===== src/rtl/seg_pkg.sv =====
// seg_pkg: segment codes and state encoding shared by the digit entry block
package seg_pkg;
    localparam logic [6:0] SEG_0 = 7'h40;
    localparam logic [6:0] SEG_1 = 7'h79;
    localparam logic [6:0] SEG_2 = 7'h24;
    localparam logic [6:0] SEG_3 = 7'h30;
    localparam logic [6:0] SEG_4 = 7'h19;
    localparam logic [6:0] SEG_5 = 7'h12;
    localparam logic [6:0] SEG_6 = 7'h02;
    localparam logic [6:0] SEG_7 = 7'h78;
    localparam logic [6:0] SEG_8 = 7'h00;
    localparam logic [6:0] SEG_9 = 7'h10;
    localparam logic [6:0] SEG_BLANK = 7'h7F;
    typedef enum logic [1:0] {ENTRY, HOLD, ERR} state_t;
endpackage


===== src/rtl/seg_digit_entry_if.sv =====
// seg_digit_entry_if: digit stream in, committed number out; echo_seg exists only with SEG_DIGIT_ENTRY_ECHO_EN
interface seg_digit_entry_if #(
    parameter int WIDTH = 32
`ifdef SEG_DIGIT_ENTRY_ECHO_EN
    , parameter int MAX_DIGITS = 4
`endif
);
    logic [6:0] seg_in;
    logic in_valid;
    logic in_ready;
    logic commit;
    logic clear;
    logic [WIDTH-1:0] value;
    logic out_valid;
    logic out_ready;
    logic [2:0] digit_count;
    logic err;
    logic ovf;
`ifdef SEG_DIGIT_ENTRY_ECHO_EN
    logic [7*MAX_DIGITS-1:0] echo_seg;
    modport master (output seg_in, in_valid, commit, clear, out_ready,
                    input in_ready, value, out_valid, digit_count, err, ovf, echo_seg);
    modport slave (input seg_in, in_valid, commit, clear, out_ready,
                   output in_ready, value, out_valid, digit_count, err, ovf, echo_seg);
`else
    modport master (output seg_in, in_valid, commit, clear, out_ready,
                    input in_ready, value, out_valid, digit_count, err, ovf);
    modport slave (input seg_in, in_valid, commit, clear, out_ready,
                   output in_ready, value, out_valid, digit_count, err, ovf);
`endif
endinterface


===== src/rtl/seg_to_digit.sv =====
// seg_to_digit: decodes an active-low seven-segment code back to its decimal digit
module seg_to_digit
    import seg_pkg::*;
(
    input  logic [6:0] seg,
    output logic       valid,
    output logic [3:0] digit
);
    always_comb begin
        valid = 1'b1;
        digit = 4'd0;
        case (seg)
            SEG_0: digit = 4'd0;
            SEG_1: digit = 4'd1;
            SEG_2: digit = 4'd2;
            SEG_3: digit = 4'd3;
            SEG_4: digit = 4'd4;
            SEG_5: digit = 4'd5;
            SEG_6: digit = 4'd6;
            SEG_7: digit = 4'd7;
            SEG_8: digit = 4'd8;
            SEG_9: digit = 4'd9;
            default: valid = 1'b0;
        endcase
    end
endmodule


===== src/rtl/seg_digit_entry.sv =====
// seg_digit_entry: accumulates decoded seven-segment digits (MSD first) into a binary number
// and offers it over valid/ready. Define SEG_DIGIT_ENTRY_ECHO_EN to add the echo_seg shift register.
module seg_digit_entry
    import seg_pkg::*;
#(
    parameter int WIDTH = 32,
    parameter int MAX_DIGITS = 4
) (
    input logic clk,
    input logic reset,
    seg_digit_entry_if.slave bus
);
    if (MAX_DIGITS < 1 || MAX_DIGITS > 9) begin : g_bad_max
        $error("MAX_DIGITS must be in 1..9");
    end
`ifdef SEG_DIGIT_ENTRY_ECHO_EN
    localparam int ECHO_W = 7 * MAX_DIGITS;
`endif
    state_t state;
    logic [WIDTH-1:0] acc;
    logic [3:0] cnt;
    logic dv;
    logic [3:0] d;
    logic accept;
    logic room;
    logic [WIDTH-1:0] next_acc;
    seg_to_digit u_dec (.seg(bus.seg_in), .valid(dv), .digit(d));
    assign bus.in_ready = state == ENTRY;
    assign bus.digit_count = cnt[2:0];
    assign accept = bus.in_valid && bus.in_ready;
    assign room = cnt < 4'(MAX_DIGITS);
    // a commit in the same cycle as a digit must see that digit, so commit loads next_acc
    assign next_acc = accept && dv && room ? (acc << 3) + (acc << 1) + WIDTH'(d) : acc;
    always_ff @(posedge clk or posedge reset) begin
        if (reset) begin
            state <= ENTRY;
            acc <= '0;
            cnt <= '0;
            bus.value <= '0;
            bus.out_valid <= 1'b0;
            bus.err <= 1'b0;
            bus.ovf <= 1'b0;
`ifdef SEG_DIGIT_ENTRY_ECHO_EN
            bus.echo_seg <= {MAX_DIGITS{SEG_BLANK}};
`endif
        end else if (bus.clear) begin
            state <= ENTRY;
            acc <= '0;
            cnt <= '0;
            bus.out_valid <= 1'b0;
            bus.err <= 1'b0;
            bus.ovf <= 1'b0;
`ifdef SEG_DIGIT_ENTRY_ECHO_EN
            bus.echo_seg <= {MAX_DIGITS{SEG_BLANK}};
`endif
        end else begin
            bus.ovf <= 1'b0;
            case (state)
                ENTRY: begin
                    if (accept && !dv) begin
                        state <= ERR;
                        bus.err <= 1'b1;
                    end else begin
                        acc <= next_acc;
                        if (accept && room) begin
                            cnt <= cnt + 4'd1;
`ifdef SEG_DIGIT_ENTRY_ECHO_EN
                            bus.echo_seg <= ECHO_W'({bus.echo_seg, bus.seg_in});
`endif
                        end
                        bus.ovf <= accept && !room;
                        if (bus.commit) begin
                            bus.value <= next_acc;
                            bus.out_valid <= 1'b1;
                            state <= HOLD;
                        end
                    end
                end
                HOLD: begin
                    if (bus.out_ready) begin
                        state <= ENTRY;
                        acc <= '0;
                        cnt <= '0;
                        bus.out_valid <= 1'b0;
`ifdef SEG_DIGIT_ENTRY_ECHO_EN
                        bus.echo_seg <= {MAX_DIGITS{SEG_BLANK}};
`endif
                    end
                end
                default: state <= ERR;
            endcase
        end
    end
endmodule


===== src/flat_wrapper.sv =====
// flat-port wrapper written by rule: the top's interface ports become plain ports
module seg_digit_entry_flat import seg_pkg::*;
#(
    parameter int WIDTH = 32,
    parameter int MAX_DIGITS = 4
)
  (clk, reset, bus_seg_in, bus_in_valid, bus_commit, bus_clear, bus_out_ready, bus_in_ready, bus_value, bus_out_valid, bus_digit_count, bus_err, bus_ovf);
  seg_digit_entry_if #(.WIDTH(WIDTH)) bus_i ();
  input logic clk;
  input logic reset;
  input wire logic [$bits(bus_i.seg_in)-1:0] bus_seg_in;
  input wire logic [$bits(bus_i.in_valid)-1:0] bus_in_valid;
  input wire logic [$bits(bus_i.commit)-1:0] bus_commit;
  input wire logic [$bits(bus_i.clear)-1:0] bus_clear;
  input wire logic [$bits(bus_i.out_ready)-1:0] bus_out_ready;
  output wire logic [$bits(bus_i.in_ready)-1:0] bus_in_ready;
  output wire logic [$bits(bus_i.value)-1:0] bus_value;
  output wire logic [$bits(bus_i.out_valid)-1:0] bus_out_valid;
  output wire logic [$bits(bus_i.digit_count)-1:0] bus_digit_count;
  output wire logic [$bits(bus_i.err)-1:0] bus_err;
  output wire logic [$bits(bus_i.ovf)-1:0] bus_ovf;
  assign bus_i.seg_in = bus_seg_in;
  assign bus_i.in_valid = bus_in_valid;
  assign bus_i.commit = bus_commit;
  assign bus_i.clear = bus_clear;
  assign bus_i.out_ready = bus_out_ready;
  assign bus_in_ready = bus_i.in_ready;
  assign bus_value = bus_i.value;
  assign bus_out_valid = bus_i.out_valid;
  assign bus_digit_count = bus_i.digit_count;
  assign bus_err = bus_i.err;
  assign bus_ovf = bus_i.ovf;
  seg_digit_entry #(.WIDTH(WIDTH), .MAX_DIGITS(MAX_DIGITS)) u_core (.clk(clk), .reset(reset), .bus(bus_i));
endmodule

===== config.mk =====
export PLATFORM = asap7
export DESIGN_NAME = seg_digit_entry_flat
export DESIGN_NICKNAME = d
export VERILOG_FILES = /design/src/rtl/seg_pkg.sv /design/src/rtl/seg_digit_entry_if.sv /design/src/rtl/seg_to_digit.sv /design/src/rtl/seg_digit_entry.sv /design/src/flat_wrapper.sv
export SDC_FILE = /design/constraint.sdc
export NUM_CORES = 1
export LEC_CHECK = 0
export BUFFER_PORTS_ARGS = -buffer_cell BUFx2_ASAP7_75t_R
export CORE_MARGIN = 1
export CORE_UTILIZATION = 55
export CORNER = BC
export CTS_CLUSTER_DIAMETER = 8
export DETAILED_ROUTE_END_ITERATION = 10
export GPL_TIMING_DRIVEN = 0
export MAX_ROUTING_LAYER = M5
export PLACE_DENSITY = 0.81
export SYNTH_ARGS = -nofsm -noshare
export SYNTH_HDL_FRONTEND = slang
export SYNTH_SLANG_ARGS = --single-unit

===== constraint.sdc =====
# times in ps, capacitances in fF
create_clock -name clk -period 480 [get_ports clk]
set_input_delay 48 -clock clk [delete_from_list [all_inputs] [get_ports clk]]
set_output_delay 48 -clock clk [all_outputs]
set_load 3 [all_outputs]

* Word-level counts from Yosys, hierarchy flattened *
Index checks and enable logic that the tools add are counted.
Widths: inputs -> output; s select.

word-level totals
  register bits = 73
  input port bits = 13
  output and inout port bits = 39
  logic and storage cells = 76

cells by class
  add/sub/neg operators = 3
  order comparisons = 1
  equal/unequal tests = 15
  multiplexer cells = 28
  bitwise gates (word level) = 2
  reduce and logical (&&, ||, !) cells = 20

operator list
  kind                 number
  $mux 32              4
  $pmux 32 s2          1
  $pmux 4 s9           1
  $add 32x32->32       1
  $add 32x4->32        1
  $eq 7x5->1 const B   3
  $eq 7x7->1 const B   3
  $mux 4               4
  $eq 7x6->1 const B   2
  $ne 3x3->1 const B   4
  $reduce_and 4->1     3
  $mux 1               11
  $reduce_or 10->1     1
  $mux 2               4
  $pmux 4 s2           1
  $eq 7x2->1 const B   1
  $logic_not 7->1      1
  $logic_and 1x1->1    6
  $add 4x1->4 const B  1
  $lt 4x3->1 const B   1
  $ne 4x4->1 const B   1
  $pmux 2 s2           1
  $reduce_and 2->1     2
  $reduce_bool 2->1    2
  other kinds (7)      9

* Depth between registers and ports, before layout *
Gate-level depths: netlist of run 1.

  depth in word-level cells = 9
  mapped depth = 18
  depth with buffers taken out = 17

* Modules after synthesis *
A second synthesis of run 1 with hierarchy kept.

unflattened totals
  cell total of the unflattened synthesis = 836
  area total of the unflattened synthesis = 103.970 um2

modules (own cells, without submodules)
  module           instances  cells each  area an instance (um2)  sequential area each (um2)
  seg_digit_entry  1          806         101.200                 27.673
  seg_to_digit     1          30          2.770                   0.000

* Worst setup path before layout of run 1 *
Ideal clock, no wire load.

  path type = input port to flip-flop
  start point = input bus_seg_in[1]
  end point = register, netlist name u_core.bus.value[20]
  setup time = 14.7 ps
  arrival = 397.2 ps
  required time = 465.3 ps
  path slack = 68.1 ps
  stages on the path = 14
  path buffers = 0
  path through = OR4x1 OR3x1 FAx1 FAx1 INVx1 MAJx2 AO221x1 AO21x1 AOI221x1 OR3x1 NAND2x1 XOR2x2 AO21x1 OA21x2

on the way
  cells in the longest elaborated chain, start to end = 7
  elaborated cells between the ends (all ways) = 21
  classes of those cells = 1 x add/sub; 9 x eq/ne; 3 x mux; 1 x bitwise; 7 x reduce/logical

ends and longest elaborated chain
  item                                                                   line                source
  start, declared                                                        flat_wrapper.sv:11  input wire logic [$bits(bus_i.seg_in)-1:0] bus_seg_in;
  parallel branches: the longest is 7 deep, another holds $add 32x4->32  -

Parallel ways; which one is timed is not known.
A chain may end at the register's enable or synchronous reset.

* Worst setup path after layout of run 1 *
  start point = input bus_seg_in[1]
  end point = register u_core.acc[30]

on the way
  cells in the longest elaborated chain, start to end = 9
  elaborated cells between the ends (all ways) = 24
  classes of those cells = 1 x add/sub; 10 x eq/ne; 6 x mux; 7 x reduce/logical

ends and longest elaborated chain
  item                                                                   line                   source
  parallel branches: the longest is 9 deep, another holds $add 32x4->32  -
  end signal, assigned                                                   seg_digit_entry.sv:64  acc <= next_acc;
  end, declared                                                          seg_digit_entry.sv:20  logic [WIDTH-1:0] acc;

Parallel ways; which one is timed is not known. The select of a mux whose other input is x is not followed.

==> flow_summary.toml, run 1 <==
[power]
power.share.sequential_pct = 35.6
ir_drop_mv = 1.82
power_density_mw_per_mm2 = 5670
switching_share_pct = 41.2
p_total_uw = 689
pwr-share-comb_pct = 41.1
switching_power_uw = 284
p_int_uw = 405
power.leakage_nw = 75.7
clockPowerShare_pct = 23.3

[grt]
track_usage_pct = 15.0
grt_pass1_vias = 7584
grt_overflow = 0
grt_pass1_wl_mm = 3.87
grt_max_degree = 27

[timing]
setup_viol = 0
layout_min_cycle_time_ps = 417
tightest_slew_ps = 83.9
max_freq_mhz = 2400
fin_ws_ps = 63.3
post-route-period-util_pct = 86.8
fin_tns_setup_ps = 0
slew_headroom_pct = 73.8
rsz0062_at_grt = "no"
skew_ps = 4.40
hold_viol = 0
finalMaxSlewViolations = 0

[synth]
netlist_instances = 890
avgSynthCellArea_um2 = 0.122
yosysSeqAreaShare_pct = 25.4
synth_area_um2 = 109
ys_ff_latch = 73
yosysWarnings = 1
yosysUniqueCellTypes = 41
ys.flop_type = "DFFASRHQNx1"
synthArstFlopShare_pct = 100

[detailed_routing]
ant_nets = 0
wirelength_m2_um = 905
wirelength_mm = 2.51
drc_errors = 0
drtIter0Drc = 246
firstDrtPassIters = 4
dr_total_vias = 8779
highest_layer = "M5"
detail_route.vias_per_cell = 7.76
m4_length_um = 276
avgRoutedWirePerCell_um = 2.22
wl_m3_mm = 1.25

[setup_path]
slowest_stage = "FAx1"
crit_arrival_ps = 454
path_buf_inv = 2
path_class = "input pin to flop"
crit_start = "bus_seg_in[1]"
path_depth = 14
cpLargestDelayFamily = "compound AO/OA/AOI/OAI gates"
critPathMaxFanout = 6
worst_setup_path_start_kind = "input pin"
ff2ff_path_depth = 11
max_stage_delay_ps = 68
worstPathCellList = "BUFx2 -> OR4x1 -> OR3x1 -> FAx1 -> FAx1 -> INVx1 -> OA211x2 -> AO221x1 -> AO21x1 -> AO21x1 -> AOI211x1 -> OA21x2 -> XNOR2x2 -> OAI22x1"
critPathCaptureType = "flop"
worst_ep_required_time_ps = 517
reg2reg_from = "u_core.acc[0]"
reg2reg_to = "u_core.acc[30]"
crit_path_end = "u_core.acc[30]"
rrSetupSlack_ps = 67

[placement]
place_congestion = 0.663
io_buffers = 49
dp.cells = 1115
placed_cell_area_um2 = 119
dpl.hpwl_mm = 1.90
dpl_worst_slack_ps = 13.2

[floorplan]
die_area_um2 = 258
core_um2 = 193
die_h_um = 16.1
start_util_pct = 56.3
io_pins = 52
rows = 51
die_x_um = 16.1

[clocking]
cts.sinks = 73
clk_pin_slew_worst_paths_ps = 23
ctsHtreeMaxLevel = 3
cts_tree = "done"
insertion_delay_ps = 51
ctsHoldBuffers = 0
cts_made_buffers = 9
postCtsSetupRepairBufs = 0
cts_resized = 0
clockBufferDepth = 2
cts-root-buf = "BUFx4"

[final_layout]
syn_to_final_growth_pct = 11.6
layout-drive-gt1-share_pct = 37.2
antenna_cells = 0
nFillCells = 1062
fin_cells = 1131
fin_nets = 1039
design_area_um2 = 121

[min_path]
whs_path_depth = 2
holdCritPathClass = "input pin to flop"

[status]
outcome = "completed"

[run]
maxCapViolCount = 0
==> cells in the mapped netlist, drive strengths merged (2+ instances only) <==
| master | count | area, um^2 |
|---|---|---|
| INV | 95 | 4.16 |
| AO21 | 85 | 7.44 |
| DFFASRHQN | 73 | 27.7 |
| AND3 | 63 | 5.51 |
| BUF | 63 | 4.81 |
| NAND2 | 58 | 5.07 |
| AND2 | 57 | 5.04 |
| XNOR2 | 54 | 8.69 |
| OA21 | 45 | 4.59 |
| NOR2 | 41 | 3.59 |
| OR3 | 30 | 2.62 |
| XOR2 | 29 | 4.67 |
| AO32 | 26 | 3.03 |
| MAJ | 24 | 3.15 |
| AOI21 | 21 | 2.45 |
| OR2 | 21 | 1.84 |
| OAI22 | 15 | 2.19 |
| OR4 | 15 | 1.53 |
| OA211 | 14 | 1.63 |
| OAI21 | 14 | 1.63 |
| AOI221 | 6 | 1.22 |
| OA22 | 6 | 0.875 |
| AND4 | 5 | 0.510 |
| AOI211 | 5 | 0.875 |
| NOR3 | 4 | 0.642 |
| AO221 | 3 | 0.437 |
| NAND3 | 3 | 0.481 |
| OR5 | 3 | 0.350 |
| AO31 | 2 | 0.467 |
| AOI22 | 2 | 0.292 |
| FA | 2 | 0.408 |
| OA31 | 2 | 0.437 |
==> how the worst min path moves through the flow <==
stage	from	endpoint	slack (ps)
floorplan	u_core.acc[31]	u_core.acc[31]	37
global placement	u_core.acc[31]	u_core.acc[31]	37
detailed placement	u_core.acc[31]	u_core.acc[31]	38
CTS	bus_clear	u_core.state[1]	4
global route	bus_clear	u_core.state[1]	3
finish	bus_clear	u_core.state[1]	5
==> worst reg2reg max path: stages (launching register included) <==
cell         delay (ps)
DFFASRHQNx1          64
FAx1                 78
FAx1                 40
INVx1                19
OA211x2              25
AO221x1              27
AO21x1               25
AO21x1               26
AOI211x1             31
OA21x2               31
XNOR2x2              27
OAI22x1              10
==> cells in the final DEF, fill, tap and decap left out, types with 24 or more instances in the layout <==
cell         instances
NAND2x1             58
XNOR2x2             52
BUFx2              101
OA21x2              45
NOR2x1              41
TIEHIx1             73
MAJx2               24
AND3x1              63
DFFASRHQNx1         73
AO21x1              85
AND2x2              56
XOR2x2              28
INVx1               94
AO32x1              26
OR3x1               30
==> per-stage QoR <==
stage                     utilization, %  hold WS, ps
after floorplan                        -         36.5
after global placement              61.3         37.5
after detailed placement            61.7         37.9
after CTS                           62.8         3.69
after global routing                62.8         3.15
final                               62.8         4.90
==> power groups by stage <==
stage	Sequential (mW)	Combinational, mW	Clock (mW)
3_5_place_dp	0.251	0.282	0
3_3_place_gp	0.251	0.279	0
6_report	0.245	0.283	0.160
5_1_grt	0.247	0.294	0.170
2_1_floorplan	0.248	0.212	0
4_1_cts	0.246	0.283	0.162
==> logic make-up (layout without fill, tap and decap cells) <==
| family | count (synthesis) | in the layout | share of synthesized area, % |
|---|---|---|---|
| AOI/OAI and AO/OA | 248 | 248 | 25.7 |
| xor gates and xnor gates | 83 | 83 | 12.3 |
| adders and majority gates | 26 | 26 | 3.27 |
| buffers and inverters | 158 | 225 | 8.24 |
| DFF | 73 | 73 | 25.4 |
| other | 1 | 73 | 0.0402 |
| and+or+nand+nor | 301 | 301 | 25.1 |
==> registers in the layout (all words and copies together) (netlist names) <==
signal	count
u_core.bus.value	32
u_core.state	2
u_core.bus.out_valid	1
u_core.cnt	4
u_core.acc	32
u_core.bus.ovf	1
u_core.bus.err	1
==> routing by layer <==
layer | vias up | GRT usage [%]
M7 | - | -
M6 | 0 | -
M5 | 0 | 3.56
M4 | 73 | 1.57
M3 | 677 | 23.3
M2 | 4784 | 28.0
M1 | 3245 | -
==> area by class of cell <==
class	instances	area (um^2)	area share [%]
Timing Repair Buffer	51	4.21	3.47
Buffer	63	4.81	3.96
Tie cell	73	3.19	2.63
Multi-Input combinational cell	658	72.2	59.4
Clock buffer	9	0.919	0.756
Clock inverter	7	1.34	1.10
Inverter	95	4.17	3.43
Sequential cell	73	27.7	22.8
Tap cell	102	2.97	2.45
No activity file was read; power rests on OpenSTA's default activity.
==> run 2: changes to the inputs <==
CORE_UTILIZATION = 40   (was 55)
PLACE_DENSITY = 0.65   (was 0.81)
==> run 2 against run 1 <==
Register-to-register slack improved by 2 ps. First-iteration DRC count increased by 7.3%. Fmax increased by 0.65%. Wire length increased by 5.9%.
==> flow_summary.toml, run 2 (same netlist as run 1, synthesis figures left out) <==
[status]
outcome = "completed"

[power]
p_total_uw = 691
power_density_mw_per_mm2 = 5680
ir_drop_mv = 2.69
power.leakage_nw = 75.4

[timing]
layout_min_cycle_time_ps = 414
fin_ws_ps = 66.0
rsz0062_at_grt = "no"
tightest_slew_ps = 130
setup_viol = 0
finalMaxSlewViolations = 0
skew_ps = 4.30
max_freq_mhz = 2420
hold_viol = 0
slew_headroom_pct = 59.2
fin_tns_setup_ps = 0
post-route-period-util_pct = 86.2

[clocking]
ctsHtreeMaxLevel = 3
clk_pin_slew_worst_paths_ps = 22
cts-root-buf = "BUFx4"
cts_resized = 0
insertion_delay_ps = 50
cts.sinks = 73
clockBufferDepth = 2
cts_made_buffers = 9
cts_tree = "done"
postCtsSetupRepairBufs = 0
ctsHoldBuffers = 0

[detailed_routing]
wirelength_m2_mm = 1.06
wl_m3_mm = 1.34
drtIter0Drc = 264
firstDrtPassIters = 4
m4_length_um = 196
wirelength_mm = 2.66
detail_route.vias_per_cell = 7.49
avgRoutedWirePerCell_um = 2.32
dr_total_vias = 8596
ant_nets = 0
drc_errors = 0

[setup_path]
rrSetupSlack_ps = 69
crit_arrival_ps = 451
critPathCaptureType = "flop"
reg2reg_to = "u_core.acc[30]"
crit_path_end = "u_core.acc[30]"
worst_setup_path_start_kind = "input pin"
reg2reg_from = "u_core.acc[0]"
crit_start = "bus_seg_in[1]"
path_class = "input pin to flop"
critPathMaxFanout = 6
ff2ff_path_depth = 11
worst_ep_required_time_ps = 517

[floorplan]
die_h_um = 18.5
start_util_pct = 40.9
io_pins = 52
core_um2 = 266
rows = 60
die_area_um2 = 342
die_x_um = 18.5

[grt]
grt_pass1_wl_mm = 4.11
track_usage_pct = 12.2
grt_pass1_vias = 7748
grt_overflow = 0
grt_max_degree = 40

[final_layout]
reg_top3 = "u_core.acc (32), u_core.bus.value (32), u_core.cnt (4)"
mostFrequentLayoutCell = "BUFx2"
layout-drive-gt1-share_pct = 37.2
syn_to_final_growth_pct = 11.8
fin_nets = 1038
antenna_cells = 0
final_cell_mix = "BUFx2, INVx1, AO21x1"

[placement]
place_congestion = 0.686
dpl.hpwl_mm = 2.01
io_buffers = 49
dpl_worst_slack_ps = 13.4

[run]
maxCapViolCount = 0

[min_path]
holdCritPathClass = "input pin to flop"
run 2: changes by cell type in the layout (fill, tap and decap cells not counted), sizes merged:
cell	previous run	this run
BUF	123	122
run 2: metrics by stage:
step | hold WS (ps) | instance area (um^2) | instances | util [%]
after global routing | 2.73 | 122 | 1148 | 45.7
after global placement | 37.3 | 119 | 1131 | 44.8
after CTS | 4.84 | 122 | 1148 | 45.7
after floorplan | 36.5 | 112 | 962 | -
after detailed placement | 37.9 | 119 | 1132 | 44.9
final | 6.43 | 122 | 1148 | 45.7
run 2: layer usage:
metal / GRT usage, % / part of all wire (%) / vias up
M2: 22.3 / 40 / 4830
M3: 19.6 / 50 / 464
M1: - / - / 3241
M7: - / 0 / -
M6: - / 0 / 0
M5: 1.88 / 2.1 / 0
M4: 1.69 / 7.4 / 61
run 2: cell type report:
| cell class | count | area [um^2] |
|---|---|---|
| Sequential cell | 73 | 27.7 |
| Multi-Input combinational cell | 658 | 72.2 |
| Fill cell | 1434 | 144 |
| Tap cell | 120 | 3.50 |
| Timing Repair Buffer | 50 | 3.89 |
| Clock buffer | 9 | 0.919 |
| Inverter | 95 | 4.17 |
| Clock inverter | 7 | 1.34 |
| Buffer | 63 | 4.81 |
| Tie cell | 73 | 3.19 |
run 2: worst max-delay path, cell delays in order:
cell	delay (ps)
BUFx2	16
OR4x1	33
OR3x1	28
FAx1	68
FAx1	41
INVx1	19
OA211x2	25
AO221x1	26
AO21x1	24
AO21x1	25
AOI211x1	28
OA21x2	28
XNOR2x2	27
OAI22x1	10
run 2: worst min path at each step:
stage                        start              to  cells after the start
floorplan           u_core.acc[31]  u_core.acc[31]                      1
global placement    u_core.acc[31]  u_core.acc[31]                      1
detailed placement  u_core.acc[31]  u_core.acc[31]                      1
CTS                      bus_clear  u_core.bus.err                      2
global route             bus_clear  u_core.bus.err                      2
finish                   bus_clear  u_core.bus.err                      2
run 2: report_power, final:
part	internal, mW	switching [mW]	total (mW)
combinational	0.125	0.157	0.282
sequential	0.222	0.0237	0.245
clock	0.0571	0.106	0.163
==> run 3: changes to the inputs <==
CORE_ASPECT_RATIO = 0.8   (was not set)
==> run 3 against run 2 <==
Clock power about the same. Clock skew grew 0.29 ps. Via count increased by 1.0%. Core utilization is 0.64 points lower. Non-clock buffer count stayed put. Register-to-register slack hardly changed. Critical path type unchanged. Largest cell class unchanged.
==> flow_summary.toml, run 3 (same netlist as run 1, synthesis figures left out) <==
[status]
outcome = "completed"

[setup_path]
worst_ep_required_time_ps = 517
critPathCaptureType = "flop"
rrSetupSlack_ps = 69
cpLargestDelayFamily = "compound AO/OA/AOI/OAI gates"
worst_setup_path_start_kind = "input pin"
max_stage_delay_ps = 68
crit_arrival_ps = 449
path_buf_inv = 2
critPathMaxFanout = 6
worstPathCellList = "BUFx2 -> OR4x1 -> OR3x1 -> FAx1 -> FAx1 -> INVx1 -> OA211x2 -> AO221x1 -> AO21x1 -> AO21x1 -> AOI211x1 -> OA21x2 -> XNOR2x2 -> OAI22x1"
path_class = "input pin to flop"
slowest_stage = "FAx1"

[detailed_routing]
ant_nets = 0
m4_length_um = 240
drtIter0Drc = 261
wirelength_mm = 2.74
firstDrtPassIters = 4
drc_errors = 0
highest_layer = "M5"
detail_route.vias_per_cell = 7.64
wirelength_m2_mm = 1.16
wl_m3_mm = 1.30
dr_total_vias = 8682
avgRoutedWirePerCell_um = 2.41

[final_layout]
antenna_cells = 0
mostFrequentLayoutCell = "BUFx2"
fin_cells = 1136
reg_top3 = "u_core.acc (32), u_core.bus.value (32), u_core.cnt (4)"
fin_nets = 1038
layout-drive-gt1-share_pct = 37.2
syn_to_final_growth_pct = 11.3
final_cell_mix = "BUFx2, INVx1, AO21x1"

[timing]
fin_tns_setup_ps = 0
hold_viol = 0
slew_headroom_pct = 60.9
tightest_slew_ps = 125
setup_viol = 0
finalMaxSlewViolations = 0
layout_min_cycle_time_ps = 413
post-route-period-util_pct = 86.0
fin_ws_ps = 67.2
skew_ps = 4.59
rsz0062_at_grt = "no"
max_freq_mhz = 2420

[clocking]
ctsHoldBuffers = 0
clk_pin_slew_worst_paths_ps = 23
cts-root-buf = "BUFx4"
cts_resized = 0
cts.sinks = 73
cts_made_buffers = 9
postCtsSetupRepairBufs = 0
insertion_delay_ps = 51
clockBufferDepth = 2
cts_tree = "done"
ctsHtreeMaxLevel = 3

[grt]
grt_pass1_vias = 7530
grt_overflow = 0
track_usage_pct = 12.6
grt_pass1_wl_mm = 4.19
grt_max_degree = 40

[power]
ir_drop_mv = 1.86
p_total_uw = 694
power_density_mw_per_mm2 = 5730
power.leakage_nw = 75.4

[floorplan]
die_x_um = 20.4
core_um2 = 268
die_area_um2 = 342
die_h_um = 16.8
start_util_pct = 40.5
io_pins = 52
rows = 54

[placement]
place_congestion = 0.690
dpl_worst_slack_ps = 16.7
io_buffers = 49
dpl.hpwl_mm = 2.07
dp.cells = 1120

[run]
maxCapViolCount = 0

[min_path]
holdCritPathClass = "input pin to flop"
==> run 3: final cells by class <==
| cell class | instances | area (um^2) |
|---|---|---|
| Fill cell | 1430 | 147 |
| Multi-Input combinational cell | 658 | 72.2 |
| Sequential cell | 73 | 27.7 |
| Buffer | 63 | 4.81 |
| Inverter | 95 | 4.17 |
| Timing Repair Buffer | 50 | 3.89 |
| Tie cell | 73 | 3.19 |
| Tap cell | 108 | 3.15 |
| Clock inverter | 7 | 1.14 |
| Clock buffer | 9 | 0.919 |
==> run 3: path summary, 6_finish.rpt <==
kind                                 from              endpoint  cells past startpoint
min                             bus_clear       u_core.state[1]                      2
max                         bus_seg_in[1]        u_core.acc[30]                     14
min reg2reg                u_core.acc[31]        u_core.acc[31]                      1
max in group asynchronous           reset        u_core.acc[16]                      3
max reg2reg                 u_core.acc[0]        u_core.acc[30]                     11
min in group asynchronous           reset  u_core.bus.out_valid                      2
==> run 3: power breakdown <==
group | internal, mW | switching [mW]
combinational | 0.125 | 0.158
clock | 0.0573 | 0.108
sequential | 0.222 | 0.0241
==> run 3: per-stage QoR <==
step                hold WS [ps]  utilization [%]  cell area (um^2)
global placement            37.5             44.2               119
detailed placement          37.9             44.3               119
CTS                         3.90             45.1               121
global route                2.16             45.1               121
finish                      4.64             45.1               121
floorplan                   36.5                -               112
==> run 3: routing by layer <==
metal / vias up / track usage (%)
M2: 4864 / 25.6
M1: 3241 / -
M4: 47 / 1.92
M6: 0 / -
M3: 530 / 18.4
M5: 0 / 1.30
M7: - / -
